<file path="config.mk">
export PLATFORM = ihp-sg13g2
export DESIGN_NAME = iadc_ctrl_serializer_flat
export DESIGN_NICKNAME = d
export VERILOG_FILES = /design/src/rtl/iadc_ctrl_serializer_if.sv /design/src/rtl/iadc_ctrl_serializer.sv /design/src/flat_wrapper.sv
export SDC_FILE = /design/constraint.sdc
export NUM_CORES = 1
export LEC_CHECK = 0
export ABC_AREA = 1
export BUFFER_PORTS_ARGS = -buffer_cell sg13g2_buf_1
export CORE_MARGIN = 25
export CORE_UTILIZATION = 36
export CTS_BUF_LIST = sg13g2_buf_2 sg13g2_buf_4 sg13g2_buf_8
export DETAILED_ROUTE_END_ITERATION = 12
export GPL_ROUTABILITY_DRIVEN = 0
export PLACE_DENSITY = 0.54
export SYNTH_ARGS = -nofsm -noshare
export SYNTH_HDL_FRONTEND = slang
export SYNTH_SLANG_ARGS = --single-unit
</file>
<file path="constraint.sdc">
create_clock -name wb_clk_i -period 0.9 [get_ports wb_clk_i]
set_input_delay 0.225 -clock wb_clk_i [delete_from_list [all_inputs] [get_ports wb_clk_i]]
set_output_delay 0.225 -clock wb_clk_i [all_outputs]
set_load 0.02 [all_outputs]
</file>
<file path="src/rtl/iadc_ctrl_serializer_if.sv">
// ----------------------------------------------------------------------------
// iadc_ctrl_serializer_if
//
// Command handshake between the iadc_controller register file (master) and
// the serial control-port engine (slave).
//
//   start_i  master->slave  one-cycle request to send a command
//   addr_i   master->slave  3-bit control address, sampled with start_i
//   data_i   master->slave  16-bit control data, sampled with start_i
//   busy_o   slave->master  transaction in progress
//   done_o   slave->master  one-cycle completion pulse
// ----------------------------------------------------------------------------
interface iadc_ctrl_serializer_if;
    logic        start_i;
    logic [2:0]  addr_i;
    logic [15:0] data_i;
    logic        busy_o;
    logic        done_o;

    modport master (
        output start_i,
        output addr_i,
        output data_i,
        input  busy_o,
        input  done_o
    );

    modport slave (
        input  start_i,
        input  addr_i,
        input  data_i,
        output busy_o,
        output done_o
    );
endinterface

</file>
<file path="src/rtl/iadc_ctrl_serializer.sv">
// ----------------------------------------------------------------------------
// iadc_ctrl_serializer
//
// Serial control-port engine for the iADC. On start it shifts {addr, data}
// (19 bits) MSB-first onto adc_ctrl_data with a framing strobe, follows with
// one commit period (ADC latches the word) and one release period (strobe
// high), then pulses done.
//
// Parameter:
//   CLK_DIV  wb_clk_i cycles per half period of adc_ctrl_clk (1..255)
//
// Ports:
//   wb_clk_i           system clock
//   wb_rst_n_i         asynchronous active-low reset
//   ctrl (slave)       start_i/addr_i/data_i in, busy_o/done_o out
//   adc_ctrl_clk       serial clock, ADC samples on the rising edge
//   adc_ctrl_data      serial data, MSB first
//   adc_ctrl_strobe_n  active-low frame strobe
//
// Optional build macro IADC_CTRL_QUEUE_EN: adds a one-entry pending command
// buffer so a start received while busy is sent right after the current
// frame (last write wins), with no IDLE cycle in between.
// ----------------------------------------------------------------------------
module iadc_ctrl_serializer #(
    parameter int unsigned CLK_DIV = 4
) (
    input  logic                         wb_clk_i,
    input  logic                         wb_rst_n_i,
    iadc_ctrl_serializer_if.slave        ctrl,
    output logic                         adc_ctrl_clk,
    output logic                         adc_ctrl_data,
    output logic                         adc_ctrl_strobe_n
);

    // Phase counter spans one full serial period: 0..2*CLK_DIV-1.
    localparam int unsigned     PH_W     = $clog2(CLK_DIV) + 1;
    localparam logic [PH_W-1:0] PH_RISE  = PH_W'(CLK_DIV - 1);
    localparam logic [PH_W-1:0] PH_LAST  = PH_W'(2 * CLK_DIV - 1);
    localparam logic [4:0]      LAST_BIT = 5'd18;

    typedef enum logic [1:0] {
        IDLE    = 2'd0,
        SHIFT   = 2'd1,
        COMMIT  = 2'd2,
        RELEASE = 2'd3
    } state_t;

    state_t          state_q, state_d;
    logic [PH_W-1:0] ph_q,    ph_d;
    logic [4:0]      bit_q,   bit_d;
    logic [18:0]     shift_q, shift_d;
    logic            busy_q,  busy_d;
    logic            done_q,  done_d;
    logic            sclk_q,  sclk_d;
    logic            sdata_q, sdata_d;
    logic            strb_q,  strb_d;

    logic            launch;
    logic [18:0]     launch_word;

`ifdef IADC_CTRL_QUEUE_EN
    logic            pend_q,  pend_d;
    logic [18:0]     pword_q, pword_d;
`endif

    always_comb begin
        state_d     = state_q;
        ph_d        = ph_q;
        bit_d       = bit_q;
        shift_d     = shift_q;
        busy_d      = busy_q;
        done_d      = 1'b0;
        sclk_d      = sclk_q;
        sdata_d     = sdata_q;
        strb_d      = strb_q;
        launch      = 1'b0;
        launch_word = {ctrl.addr_i, ctrl.data_i};
`ifdef IADC_CTRL_QUEUE_EN
        pend_d      = pend_q;
        pword_d     = pword_q;
`endif

        if (state_q == IDLE) begin
            launch = ctrl.start_i;
        end else begin
            ph_d = ph_q + 1'b1;
            if (ph_q == PH_RISE) begin
                sclk_d = 1'b1;
            end

`ifdef IADC_CTRL_QUEUE_EN
            // Capture while busy; overwritten by any later start.
            if (ctrl.start_i) begin
                pend_d  = 1'b1;
                pword_d = {ctrl.addr_i, ctrl.data_i};
            end
`endif

            // Data and strobe only move here, at the start of a low phase.
            if (ph_q == PH_LAST) begin
                ph_d   = '0;
                sclk_d = 1'b0;
                case (state_q)
                    SHIFT: begin
                        if (bit_q == LAST_BIT) begin
                            state_d = COMMIT;
                            sdata_d = 1'b0;
                        end else begin
                            bit_d   = bit_q + 5'd1;
                            shift_d = {shift_q[17:0], 1'b0};
                            sdata_d = shift_q[17];
                        end
                    end
                    COMMIT: begin
                        state_d = RELEASE;
                        strb_d  = 1'b1;
                        sdata_d = 1'b0;
                    end
                    RELEASE: begin
                        state_d = IDLE;
                        busy_d  = 1'b0;
                        done_d  = 1'b1;
                        strb_d  = 1'b1;
                        sdata_d = 1'b0;
`ifdef IADC_CTRL_QUEUE_EN
                        // A start arriving now is newer than the buffer.
                        if (ctrl.start_i) begin
                            launch = 1'b1;
                        end else if (pend_q) begin
                            launch      = 1'b1;
                            launch_word = pword_q;
                        end
                        pend_d = 1'b0;
`endif
                    end
                    default: begin
                        state_d = IDLE;
                    end
                endcase
            end
        end

        if (launch) begin
            state_d = SHIFT;
            shift_d = launch_word;
            sdata_d = launch_word[18];
            strb_d  = 1'b0;
            busy_d  = 1'b1;
            bit_d   = '0;
            ph_d    = '0;
            sclk_d  = 1'b0;
        end
    end

    always_ff @(posedge wb_clk_i or negedge wb_rst_n_i) begin
        if (!wb_rst_n_i) begin
            state_q <= IDLE;
            ph_q    <= '0;
            bit_q   <= '0;
            shift_q <= '0;
            busy_q  <= 1'b0;
            done_q  <= 1'b0;
            sclk_q  <= 1'b0;
            sdata_q <= 1'b0;
            strb_q  <= 1'b1;
`ifdef IADC_CTRL_QUEUE_EN
            pend_q  <= 1'b0;
            pword_q <= '0;
`endif
        end else begin
            state_q <= state_d;
            ph_q    <= ph_d;
            bit_q   <= bit_d;
            shift_q <= shift_d;
            busy_q  <= busy_d;
            done_q  <= done_d;
            sclk_q  <= sclk_d;
            sdata_q <= sdata_d;
            strb_q  <= strb_d;
`ifdef IADC_CTRL_QUEUE_EN
            pend_q  <= pend_d;
            pword_q <= pword_d;
`endif
        end
    end

    assign ctrl.busy_o       = busy_q;
    assign ctrl.done_o       = done_q;
    assign adc_ctrl_clk      = sclk_q;
    assign adc_ctrl_data     = sdata_q;
    assign adc_ctrl_strobe_n = strb_q;

endmodule

</file>
<file path="src/flat_wrapper.sv">
// flat-port wrapper written by rule: the top's interface ports become plain ports
module iadc_ctrl_serializer_flat 
#(
    parameter int unsigned CLK_DIV = 4
)
  (wb_clk_i, wb_rst_n_i, adc_ctrl_clk, adc_ctrl_data, adc_ctrl_strobe_n, ctrl_start_i, ctrl_addr_i, ctrl_data_i, ctrl_busy_o, ctrl_done_o);
  iadc_ctrl_serializer_if ctrl_i ();
  input  logic wb_clk_i;
  input  logic wb_rst_n_i;
  output logic adc_ctrl_clk;
  output logic adc_ctrl_data;
  output logic adc_ctrl_strobe_n;
  input wire logic [$bits(ctrl_i.start_i)-1:0] ctrl_start_i;
  input wire logic [$bits(ctrl_i.addr_i)-1:0] ctrl_addr_i;
  input wire logic [$bits(ctrl_i.data_i)-1:0] ctrl_data_i;
  output wire logic [$bits(ctrl_i.busy_o)-1:0] ctrl_busy_o;
  output wire logic [$bits(ctrl_i.done_o)-1:0] ctrl_done_o;
  assign ctrl_i.start_i = ctrl_start_i;
  assign ctrl_i.addr_i = ctrl_addr_i;
  assign ctrl_i.data_i = ctrl_data_i;
  assign ctrl_busy_o = ctrl_i.busy_o;
  assign ctrl_done_o = ctrl_i.done_o;
  iadc_ctrl_serializer #(.CLK_DIV(CLK_DIV)) u_core (.wb_clk_i(wb_clk_i), .wb_rst_n_i(wb_rst_n_i), .ctrl(ctrl_i), .adc_ctrl_clk(adc_ctrl_clk), .adc_ctrl_data(adc_ctrl_data), .adc_ctrl_strobe_n(adc_ctrl_strobe_n));
endmodule
</file>
==> impl_metrics.py, run 1 <==
metrics = {
    "outcome": {
        "status": "complete, but fails checks",
        "violations": "negative setup slack",
    },
    "critical_path": {
        "worst_setup_path_start_kind": "flip-flop",
        "crit_path_end": "u_core.shift_q[2]",
        "r2r-end": "u_core.shift_q[2]",
        "r2r_slack_ns": -0.03,
        "critical_path_class": "flip-flop to flip-flop",
        "critPathLaunch": "u_core.bit_q[1]",
        "r2r-start": "u_core.bit_q[1]",
        "crit_fanout": 5,
        "arrival_ns": 1.04,
        "cp-end-kind": "flip-flop",
        "required_ns": 1.01,
        "worst-r2r-cell-count": 9,
    },
    "clocking": {
        "cts_root_buffer": "buf_4",
        "cts_max_level": 3,
        "clk_latency_ns": 0.22,
        "cts-hold-fix-buffers": 0,
        "cts_tree": "done",
        "cts_buffers": 9,
        "ctsLongestPathBuffers": 2,
        "worst_setup_hold_path_clk_slew_ns": 0.04,
        "clock-sinks": 33,
    },
    "placed_design": {
        "io_buffers": 26,
        "placed_area_sq_um": 3850,
        "pre_cts_ws_ns": -0.0655,
        "dp_hpwl_um": 4540,
    },
    "pwr": {
        "intPower_mw": 4.13,
        "clkPwrFrac": 0.134,
        "pwr_density_cell_nw_per_um2": 1360,
        "ir_worst_vdd_v": 0.0163,
        "p_sw_mw": 1.55,
        "p_total_mw": 5.69,
        "power_frac_seq": 0.520,
        "p_leak_nw": 292,
        "swShare": 0.273,
        "power_frac_comb": 0.345,
    },
    "synthesis": {
        "ys_warn_count": 1,
        "synth_nets": 245,
        "avgSynthCellArea_sq_um": 14.7,
        "syn_inst": 223,
        "seq_area_frac_synth": 0.493,
        "ys_seq_elements": 33,
        "syn_area_sq_um": 3280,
        "synth_cell_type_count": 19,
    },
    "sta": {
        "relSlewSlack": 0.948,
        "fin_crit_sh": 1.03,
        "fmax_mhz": 1080,
        "period_minus_slack_ns": 0.928,
        "final.setup.worst_slack_ns": -0.0277,
        "worst_slew_pin_slew_ns": 0.130,
        "timing.final.hold_violations": 0,
        "setup_viol": 10,
        "drv_fanout": 0,
        "final-max-slew-violation-count": 0,
        "rsz0062_at_grt": "yes",
        "finClkSkew_ns": 0.00198,
    },
    "detailed_routing": {
        "num_vias": 1585,
        "drt_first_iter_violations": 77,
        "vias_per_cell": 5.10,
        "drc_errors": 0,
        "routed_wl_um": 5910,
        "wl_per_cell_um": 19.0,
        "antenna_left": 0,
        "firstDrtPassIters": 4,
    },
    "global_routing": {
        "grt_pass1_wl_um": 9680,
        "grt_max_degree": 9,
        "grtUsageTotal": 0.0403,
        "grt_pass1_vias": 1725,
        "grt_overflow_total": 0,
        "grt_antenna_before_repair": 0,
    },
    "floorplan": {
        "fp.dieArea_sq_um": 21100,
        "taps": 0,
        "ios": 27,
        "row_count": 24,
        "initial_core_util": 0.382,
        "fp.coreArea_sq_um": 8580,
        "dieWidth_um": 145,
        "die_h_um": 145,
    },
    "flow_run": {
        "maxCapViolCount": 0,
    },
    "min_path": {
        "holdPathStages": 3,
        "hp-class": "input pin to flip-flop",
    },
    "cells_and_area": {
        "mostFrequentLayoutCells": "54 x buf_1, 48 x nand2_1, 47 x nand3_1",
        "nNetsFinal": 328,
        "final_cell_area_sq_um": 4180,
        "final_common_cell": "buf_1",
        "syn_to_final_growth_pct": 27.6,
        "n_antenna_cell": 0,
        "fillCellCount": 540,
        "drive_gt1_frac": 0.203,
    },
}
## sequential cells by signal, indices dropped and copies added (netlist names)
signal	count
u_core.bit_q	5
u_core.ctrl.busy_o	1
u_core.adc_ctrl_clk	1
u_core.ph_q	3
u_core.ctrl.done_o	1
u_core.state_q	2
u_core.adc_ctrl_strobe_n	1
u_core.adc_ctrl_data	1
u_core.shift_q	18
## cell families after synthesis
kind of cell    after synthesis  share of synthesized area
compound gates               29                     0.0814
simple gates                117                      0.296
flops                        33                      0.493
buf+inv                      41                      0.116
xor+xnor                      3                     0.0133
## worst max-delay path, stage by stage, from the launching register on
cell,delay (ns)
dfrbpq_2,0.19
inv_2,0.03
nor2_2,0.05
nand3_1,0.10
buf_1,0.09
nand2_2,0.04
nand2_2,0.09
buf_2,0.12
nand3_1,0.04
nand2_1,0.05
## layer usage
layer	global-route usage	wire, um
Metal2	0.0921	2990
Metal3	0.0713	2860
Metal4	0	56
Metal5	0	0
## synth_stat cells (all sizes together)
library cell  count  area, sq um
xnor2             2         29.0
xor2              1         14.5
nand3            47          426
a21oi             6         54.4
nand2            55          414
nor3              1         9.07
nor2             10         83.5
nand2b            1         9.07
o21ai            22          200
inv              28          154
nor2b             3         27.2
a21o              1         12.7
buf              13          227
dfrbpq           33         1620
## layout make-up
class	instances	area (sq um)	area share
clock buffer	9	131	0.0313
multi-input combinational	149	1310	0.314
sequential	33	1630	0.389
timing repair buffer	85	914	0.219
clock inverter	7	38.1	0.00911
inverter	28	158	0.0378
## power by group through the flow
stage                     logic, mW  clock network (mW)  registers [mW]
after floorplan                1.05                   0            2.99
after global routing           2.21               0.855            3.00
after CTS                      1.81               0.791            2.95
final                          1.96               0.764            2.96
after global placement         1.70                   0            2.96
after detailed placement       1.70                   0            2.96
## stage by stage
stage | TNS, ns | util | hold WS [ns] | cells
2_1_floorplan | 0 | - | 0.269 | 223
3_3_place_gp | -0.402 | 0.448 | 0.287 | 289
3_5_place_dp | -1.17 | 0.448 | 0.286 | 289
4_1_cts | -0.348 | 0.476 | 0.184 | 308
5_1_grt | -2.17 | 0.487 | 0.177 | 311
6_report | -0.198 | 0.487 | 0.187 | 311
## worst min-delay path by stage
stage	startpoint	to
after global placement	u_core.shift_q[9]	u_core.shift_q[9]
after detailed placement	u_core.adc_ctrl_clk	u_core.adc_ctrl_clk
after CTS	ctrl_addr_i[2]	u_core.adc_ctrl_data
final	ctrl_data_i[0]	u_core.shift_q[0]
after global routing	ctrl_addr_i[2]	u_core.adc_ctrl_data
after floorplan	u_core.shift_q[0]	u_core.shift_q[0]
## what timing repair did
item                       CTS  global route
gates resized for setup      9            16
pin swaps                    0             4
setup endpoints to repair   26            28
setup buffers                3             4
Note: power is estimated with default switching activity, not from simulation.
==> inputs of run 2 (changes only) <==
--- a/config.mk
+++ b/config.mk
@@ -9,9 +9,10 @@
 export BUFFER_PORTS_ARGS = -buffer_cell sg13g2_buf_1
 export CORE_MARGIN = 25
 export CORE_UTILIZATION = 36
-export CTS_BUF_LIST = sg13g2_buf_2 sg13g2_buf_4 sg13g2_buf_8
+export CTS_BUF_LIST = sg13g2_buf_4 sg13g2_buf_8
 export DETAILED_ROUTE_END_ITERATION = 12
 export GPL_ROUTABILITY_DRIVEN = 0
+export MAX_ROUTING_LAYER = Metal4
 export PLACE_DENSITY = 0.54
 export SYNTH_ARGS = -nofsm -noshare
 export SYNTH_HDL_FRONTEND = slang
==> impl_metrics.py, run 2 (synthesized netlist as in run 1, its figures left out) <==
metrics = {
    "clocking": {
        "clock-sinks": 33,
        "cts_root_buffer": "buf_4",
        "cts-hold-fix-buffers": 0,
        "cts_buffers": 9,
        "cts_max_level": 3,
        "cts_tree": "done",
        "worst_setup_hold_path_clk_slew_ns": 0.04,
        "clk_latency_ns": 0.22,
        "ctsLongestPathBuffers": 2,
    },
    "cells_and_area": {
        "final_cell_area_sq_um": 4180,
        "drive_gt1_frac": 0.199,
        "largestRegisters": "u_core.shift_q x18, u_core.bit_q x5, u_core.ph_q x3",
        "utilization": 0.487,
        "syn_to_final_growth_pct": 27.5,
        "mostFrequentLayoutCells": "55 x buf_1, 48 x nand2_1, 47 x nand3_1",
        "final_common_cell": "buf_1",
        "final-instance-count-excl-fill": 311,
        "largest_reg_flops": 18,
        "n_antenna_cell": 0,
        "nNetsFinal": 328,
        "regMostFlops": "u_core.shift_q",
    },
    "pwr": {
        "p_sw_mw": 1.55,
        "power_frac_seq": 0.521,
        "intPower_mw": 4.13,
        "p_leak_nw": 292,
        "clkPwrFrac": 0.134,
        "p_total_mw": 5.68,
        "power_frac_comb": 0.345,
        "pwr_density_cell_nw_per_um2": 1360,
        "swShare": 0.273,
        "ir_worst_vdd_v": 0.0163,
    },
    "floorplan": {
        "initial_core_util": 0.382,
        "die_h_um": 145,
        "row_count": 24,
        "fp.coreArea_sq_um": 8580,
        "taps": 0,
        "fp.dieArea_sq_um": 21100,
        "dieWidth_um": 145,
        "ios": 27,
    },
    "sta": {
        "rsz0062_at_grt": "yes",
        "final.setup.worst_slack_ns": -0.0383,
        "worst_slew_pin_slew_ns": 0.132,
        "fin_crit_sh": 1.04,
        "final-max-slew-violation-count": 0,
        "timing.final.hold_violations": 0,
        "setup_viol": 19,
        "relSlewSlack": 0.947,
        "fmax_mhz": 1070,
        "period_minus_slack_ns": 0.938,
        "finClkSkew_ns": 0.00179,
        "drv_fanout": 0,
    },
    "critical_path": {
        "slowest_stage": "dfrbpq_2",
        "cp.depth": 9,
        "critical_path_class": "flip-flop to flip-flop",
        "r2r_slack_ns": -0.04,
        "critical_path_buf_inv_count": 3,
        "crit_chain": "inv_2, nor2_2, nand3_1, buf_1, nand2_2, nand2_2, buf_2, nand3_1, nand2_1",
        "required_ns": 1.01,
        "crit_fanout": 5,
        "critPathLaunch": "u_core.bit_q[1]",
        "worst-r2r-cell-count": 9,
        "worst_setup_path_start_kind": "flip-flop",
        "slowest_delay_ns": 0.19,
        "arrival_ns": 1.05,
        "r2r-start": "u_core.bit_q[1]",
        "r2r-end": "u_core.shift_q[4]",
        "cp-end-kind": "flip-flop",
        "crit_path_end": "u_core.shift_q[4]",
        "crit_family": "simple AND/OR/NAND/NOR gates",
    },
    "placed_design": {
        "dp_cells": 289,
        "placed_area_sq_um": 3850,
        "io_buffers": 26,
        "dp_hpwl_um": 4540,
        "pre_cts_ws_ns": -0.0655,
    },
    "detailed_routing": {
        "wl_metal3_um": 2820,
        "antenna_left": 0,
        "wl_per_cell_um": 19.0,
        "drt_first_iter_violations": 70,
        "wl_metal2_um": 3020,
        "num_vias": 1576,
        "route.metal4.wl_um": 73,
        "vias_per_cell": 5.07,
        "routed_wl_um": 5920,
        "drc_errors": 0,
        "firstDrtPassIters": 4,
    },
    "global_routing": {
        "grtUsageTotal": 0.0560,
        "grt_antenna_before_repair": 0,
        "grt_pass1_wl_um": 9710,
        "grt_pass1_vias": 1731,
        "grt_max_degree": 9,
        "grt_overflow_total": 0,
    },
    "outcome": {
        "status": "complete, but fails checks",
        "violations": "negative setup slack",
    },
    "flow_run": {
        "maxCapViolCount": 0,
    },
    "min_path": {
        "hp-class": "input pin to flip-flop",
    },
}
-- run 2: changes by cell type in the layout (fill, tap and decap cells not counted) --
cell   change
buf_2      -1
buf_1      +1
-- run 2: routing by layer --
layer,up-vias,share of wire,global-route usage
Metal5,-,0,-
Metal1,913,-,-
Metal4,0,0.012,0
Metal3,8,0.48,0.0711
Metal2,655,0.51,0.0925
-- run 2: worst min-delay path by stage --
stage | start | to | slack, ns | depth (start not counted)
floorplan | u_core.shift_q[0] | u_core.shift_q[0] | 0.27 | 2
finish | ctrl_data_i[0] | u_core.shift_q[0] | 0.19 | 3
global route | ctrl_addr_i[2] | u_core.adc_ctrl_data | 0.18 | 3
global placement | u_core.shift_q[9] | u_core.shift_q[9] | 0.29 | 2
detailed placement | u_core.adc_ctrl_clk | u_core.adc_ctrl_clk | 0.29 | 2
CTS | ctrl_addr_i[2] | u_core.adc_ctrl_data | 0.18 | 3
-- run 2: worst min-delay path: stages --
cell and delay [ns]:
buf_1 0.05, nand2_1 0.04, nand2_1 0.05
-- run 2: power by group through the flow --
| stage | Sequential (mW) | Combinational [mW] | Clock [mW] |
|---|---|---|---|
| after floorplan | 2.99 | 1.05 | 0 |
| after global placement | 2.96 | 1.70 | 0 |
| after detailed placement | 2.96 | 1.70 | 0 |
| after CTS | 2.95 | 1.81 | 0.791 |
| after global routing | 3.00 | 2.20 | 0.855 |
| final | 2.96 | 1.96 | 0.764 |
-- run 2: cell type report --
cell class              instances  area [sq um]
clock inverters                 7          38.1
flip-flops and latches         33          1630
inverters                      28           158
repair buffers                 85           913
fillers                       541          4400
clock buffers                   9           131
multi-input cells             149          1310
-- run 2: per-stage QoR --
step	hold WS, ns	TNS [ns]
after floorplan	0.269	0
after global placement	0.287	-0.402
after detailed placement	0.286	-1.17
after CTS	0.184	-0.348
after global routing	0.177	-2.20
final	0.186	-0.355
-- run 2: what timing repair did --
action / CTS / global route
setup buffers: 3 / 4
gates resized for setup: 9 / 15
cloned: 0 / 0
pin swaps: 0 / 4
hold endpoints to repair: 0 / 0
endpoints found under the setup margin: 26 / 28
==> inputs of run 3 (changes only) <==
--- a/config.mk
+++ b/config.mk
@@ -14,6 +14,7 @@
 export GPL_ROUTABILITY_DRIVEN = 0
 export MAX_ROUTING_LAYER = Metal4
 export PLACE_DENSITY = 0.54
+export SKIP_CTS_REPAIR_TIMING = 1
 export SYNTH_ARGS = -nofsm -noshare
 export SYNTH_HDL_FRONTEND = slang
 export SYNTH_SLANG_ARGS = --single-unit
==> impl_metrics.py, run 3 (synthesized netlist as in run 1, its figures left out) <==
metrics = {
    "detailed_routing": {
        "wl_metal2_um": 2910,
        "antenna_left": 0,
        "routed_wl_um": 5830,
        "firstDrtPassIters": 4,
        "vias_per_cell": 5.09,
        "drt_first_iter_violations": 90,
        "drc_errors": 0,
        "wl_per_cell_um": 18.9,
        "num_vias": 1569,
        "route.metal4.wl_um": 73,
        "wl_metal3_um": 2840,
    },
    "pwr": {
        "pwr_density_cell_nw_per_um2": 1350,
        "p_leak_nw": 294,
        "ir_worst_vdd_v": 0.0163,
    },
    "critical_path": {
        "slowest_delay_ns": 0.19,
        "required_ns": 1.01,
        "worst-r2r-cell-count": 9,
        "crit_family": "simple AND/OR/NAND/NOR gates",
        "arrival_ns": 1.04,
        "critPathLaunch": "u_core.bit_q[1]",
        "crit_path_end": "u_core.shift_q[4]",
        "cp.depth": 9,
        "worst_setup_path_start_kind": "flip-flop",
        "slowest_stage": "dfrbpq_2",
        "critical_path_class": "flip-flop to flip-flop",
        "r2r-end": "u_core.shift_q[4]",
        "critical_path_buf_inv_count": 3,
        "r2r_slack_ns": -0.04,
        "r2r-start": "u_core.bit_q[1]",
        "crit_fanout": 5,
        "crit_chain": "inv_2, nor2_2, nand3_1, buf_1, nand2_2, nand2_2, buf_2, nand3_1, nand2_1",
        "cp-end-kind": "flip-flop",
    },
    "flow_run": {
        "maxCapViolCount": 0,
    },
    "cells_and_area": {
        "n_antenna_cell": 0,
        "mostFrequentLayoutCells": "53 x buf_1, 48 x nand2_1, 47 x nand3_1",
        "final_common_cell": "buf_1",
        "utilization": 0.481,
        "largest_reg_flops": 18,
        "syn_to_final_growth_pct": 25.9,
        "regMostFlops": "u_core.shift_q",
        "final-instance-count-excl-fill": 308,
        "drive_gt1_frac": 0.188,
        "largestRegisters": "u_core.shift_q x18, u_core.bit_q x5, u_core.ph_q x3",
        "nNetsFinal": 325,
    },
    "sta": {
        "rsz0062_at_grt": "yes",
        "final-max-slew-violation-count": 0,
        "relSlewSlack": 0.947,
        "final.setup.worst_slack_ns": -0.0371,
        "period_minus_slack_ns": 0.937,
        "finClkSkew_ns": 0.00252,
        "drv_fanout": 0,
        "setup_viol": 20,
        "fmax_mhz": 1070,
        "fin_crit_sh": 1.04,
        "worst_slew_pin_slew_ns": 0.134,
        "timing.final.hold_violations": 0,
    },
    "global_routing": {
        "grtUsageTotal": 0.0545,
        "grt_max_degree": 9,
        "grt_pass1_wl_um": 9450,
        "grt_antenna_before_repair": 0,
        "grt_overflow_total": 0,
        "grt_pass1_vias": 1706,
    },
    "floorplan": {
        "row_count": 24,
        "die_h_um": 145,
        "taps": 0,
        "initial_core_util": 0.382,
        "fp.dieArea_sq_um": 21100,
        "fp.coreArea_sq_um": 8580,
        "ios": 27,
        "dieWidth_um": 145,
    },
    "min_path": {
        "hp-class": "input pin to flip-flop",
    },
    "placed_design": {
        "dp_hpwl_um": 4540,
        "dp_cells": 289,
        "io_buffers": 26,
    },
    "outcome": {
        "status": "complete, but fails checks",
        "violations": "negative setup slack",
    },
    "clocking": {
        "clk_latency_ns": 0.22,
        "cts_max_level": 3,
        "worst_setup_hold_path_clk_slew_ns": 0.04,
        "cts_tree": "done",
        "clock-sinks": 33,
        "cts_root_buffer": "buf_4",
        "ctsLongestPathBuffers": 2,
        "cts_buffers": 9,
    },
}
## run 3: power by group
part / internal [mW] / switching, mW
clock network: 0.389 / 0.372
registers: 2.77 / 0.183
logic: 0.907 / 0.965
## run 3: how the worst min path moves through the flow
stage	start	end	slack (ns)	cells after the start
floorplan	u_core.shift_q[0]	u_core.shift_q[0]	0.27	2
global placement	u_core.shift_q[9]	u_core.shift_q[9]	0.29	2
detailed placement	u_core.adc_ctrl_clk	u_core.adc_ctrl_clk	0.29	2
CTS	ctrl_addr_i[2]	u_core.adc_ctrl_data	0.18	3
global route	ctrl_addr_i[2]	u_core.adc_ctrl_data	0.18	3
finish	ctrl_data_i[0]	u_core.shift_q[0]	0.19	3
## run 3: through the flow
stage | setup slack (ns) | TNS, ns | cell area (sq um) | hold slack, ns | power [mW]
2_1_floorplan | 0.00455 | 0 | 3280 | 0.269 | 4.04
3_5_place_dp | -0.0655 | -1.17 | 3850 | 0.286 | 4.67
6_report | -0.0371 | -0.368 | 4130 | 0.186 | 5.59
3_3_place_gp | -0.0311 | -0.402 | 3850 | 0.287 | 4.65
5_1_grt | -0.130 | -2.24 | 4130 | 0.179 | 5.96
4_1_cts | -0.0647 | -1.09 | 4020 | 0.184 | 5.44
## run 3: area by class of cell
class | count | area, sq um
Multi-Input combinational cell | 149 | 1310
Clock buffer | 9 | 131
Sequential cell | 33 | 1630
Fill cell | 545 | 4450
Timing Repair Buffer | 82 | 869
Inverter | 28 | 154
Clock inverter | 7 | 38.1
## run 3: worst reg2reg max path, delay by kind of cell, from the launching register on
kind	cells	stage delay [ns]
AND/OR/NAND/NOR	6	0.39
flip-flops	1	0.19
buffers and inverters	3	0.25
## run 3: per-layer routing
layer / vias up / global-route usage / share of wire
Metal5: - / - / 0
Metal4: 0 / 0 / 0.013
Metal3: 8 / 0.0711 / 0.49
Metal2: 654 / 0.0876 / 0.50
Metal1: 907 / - / -
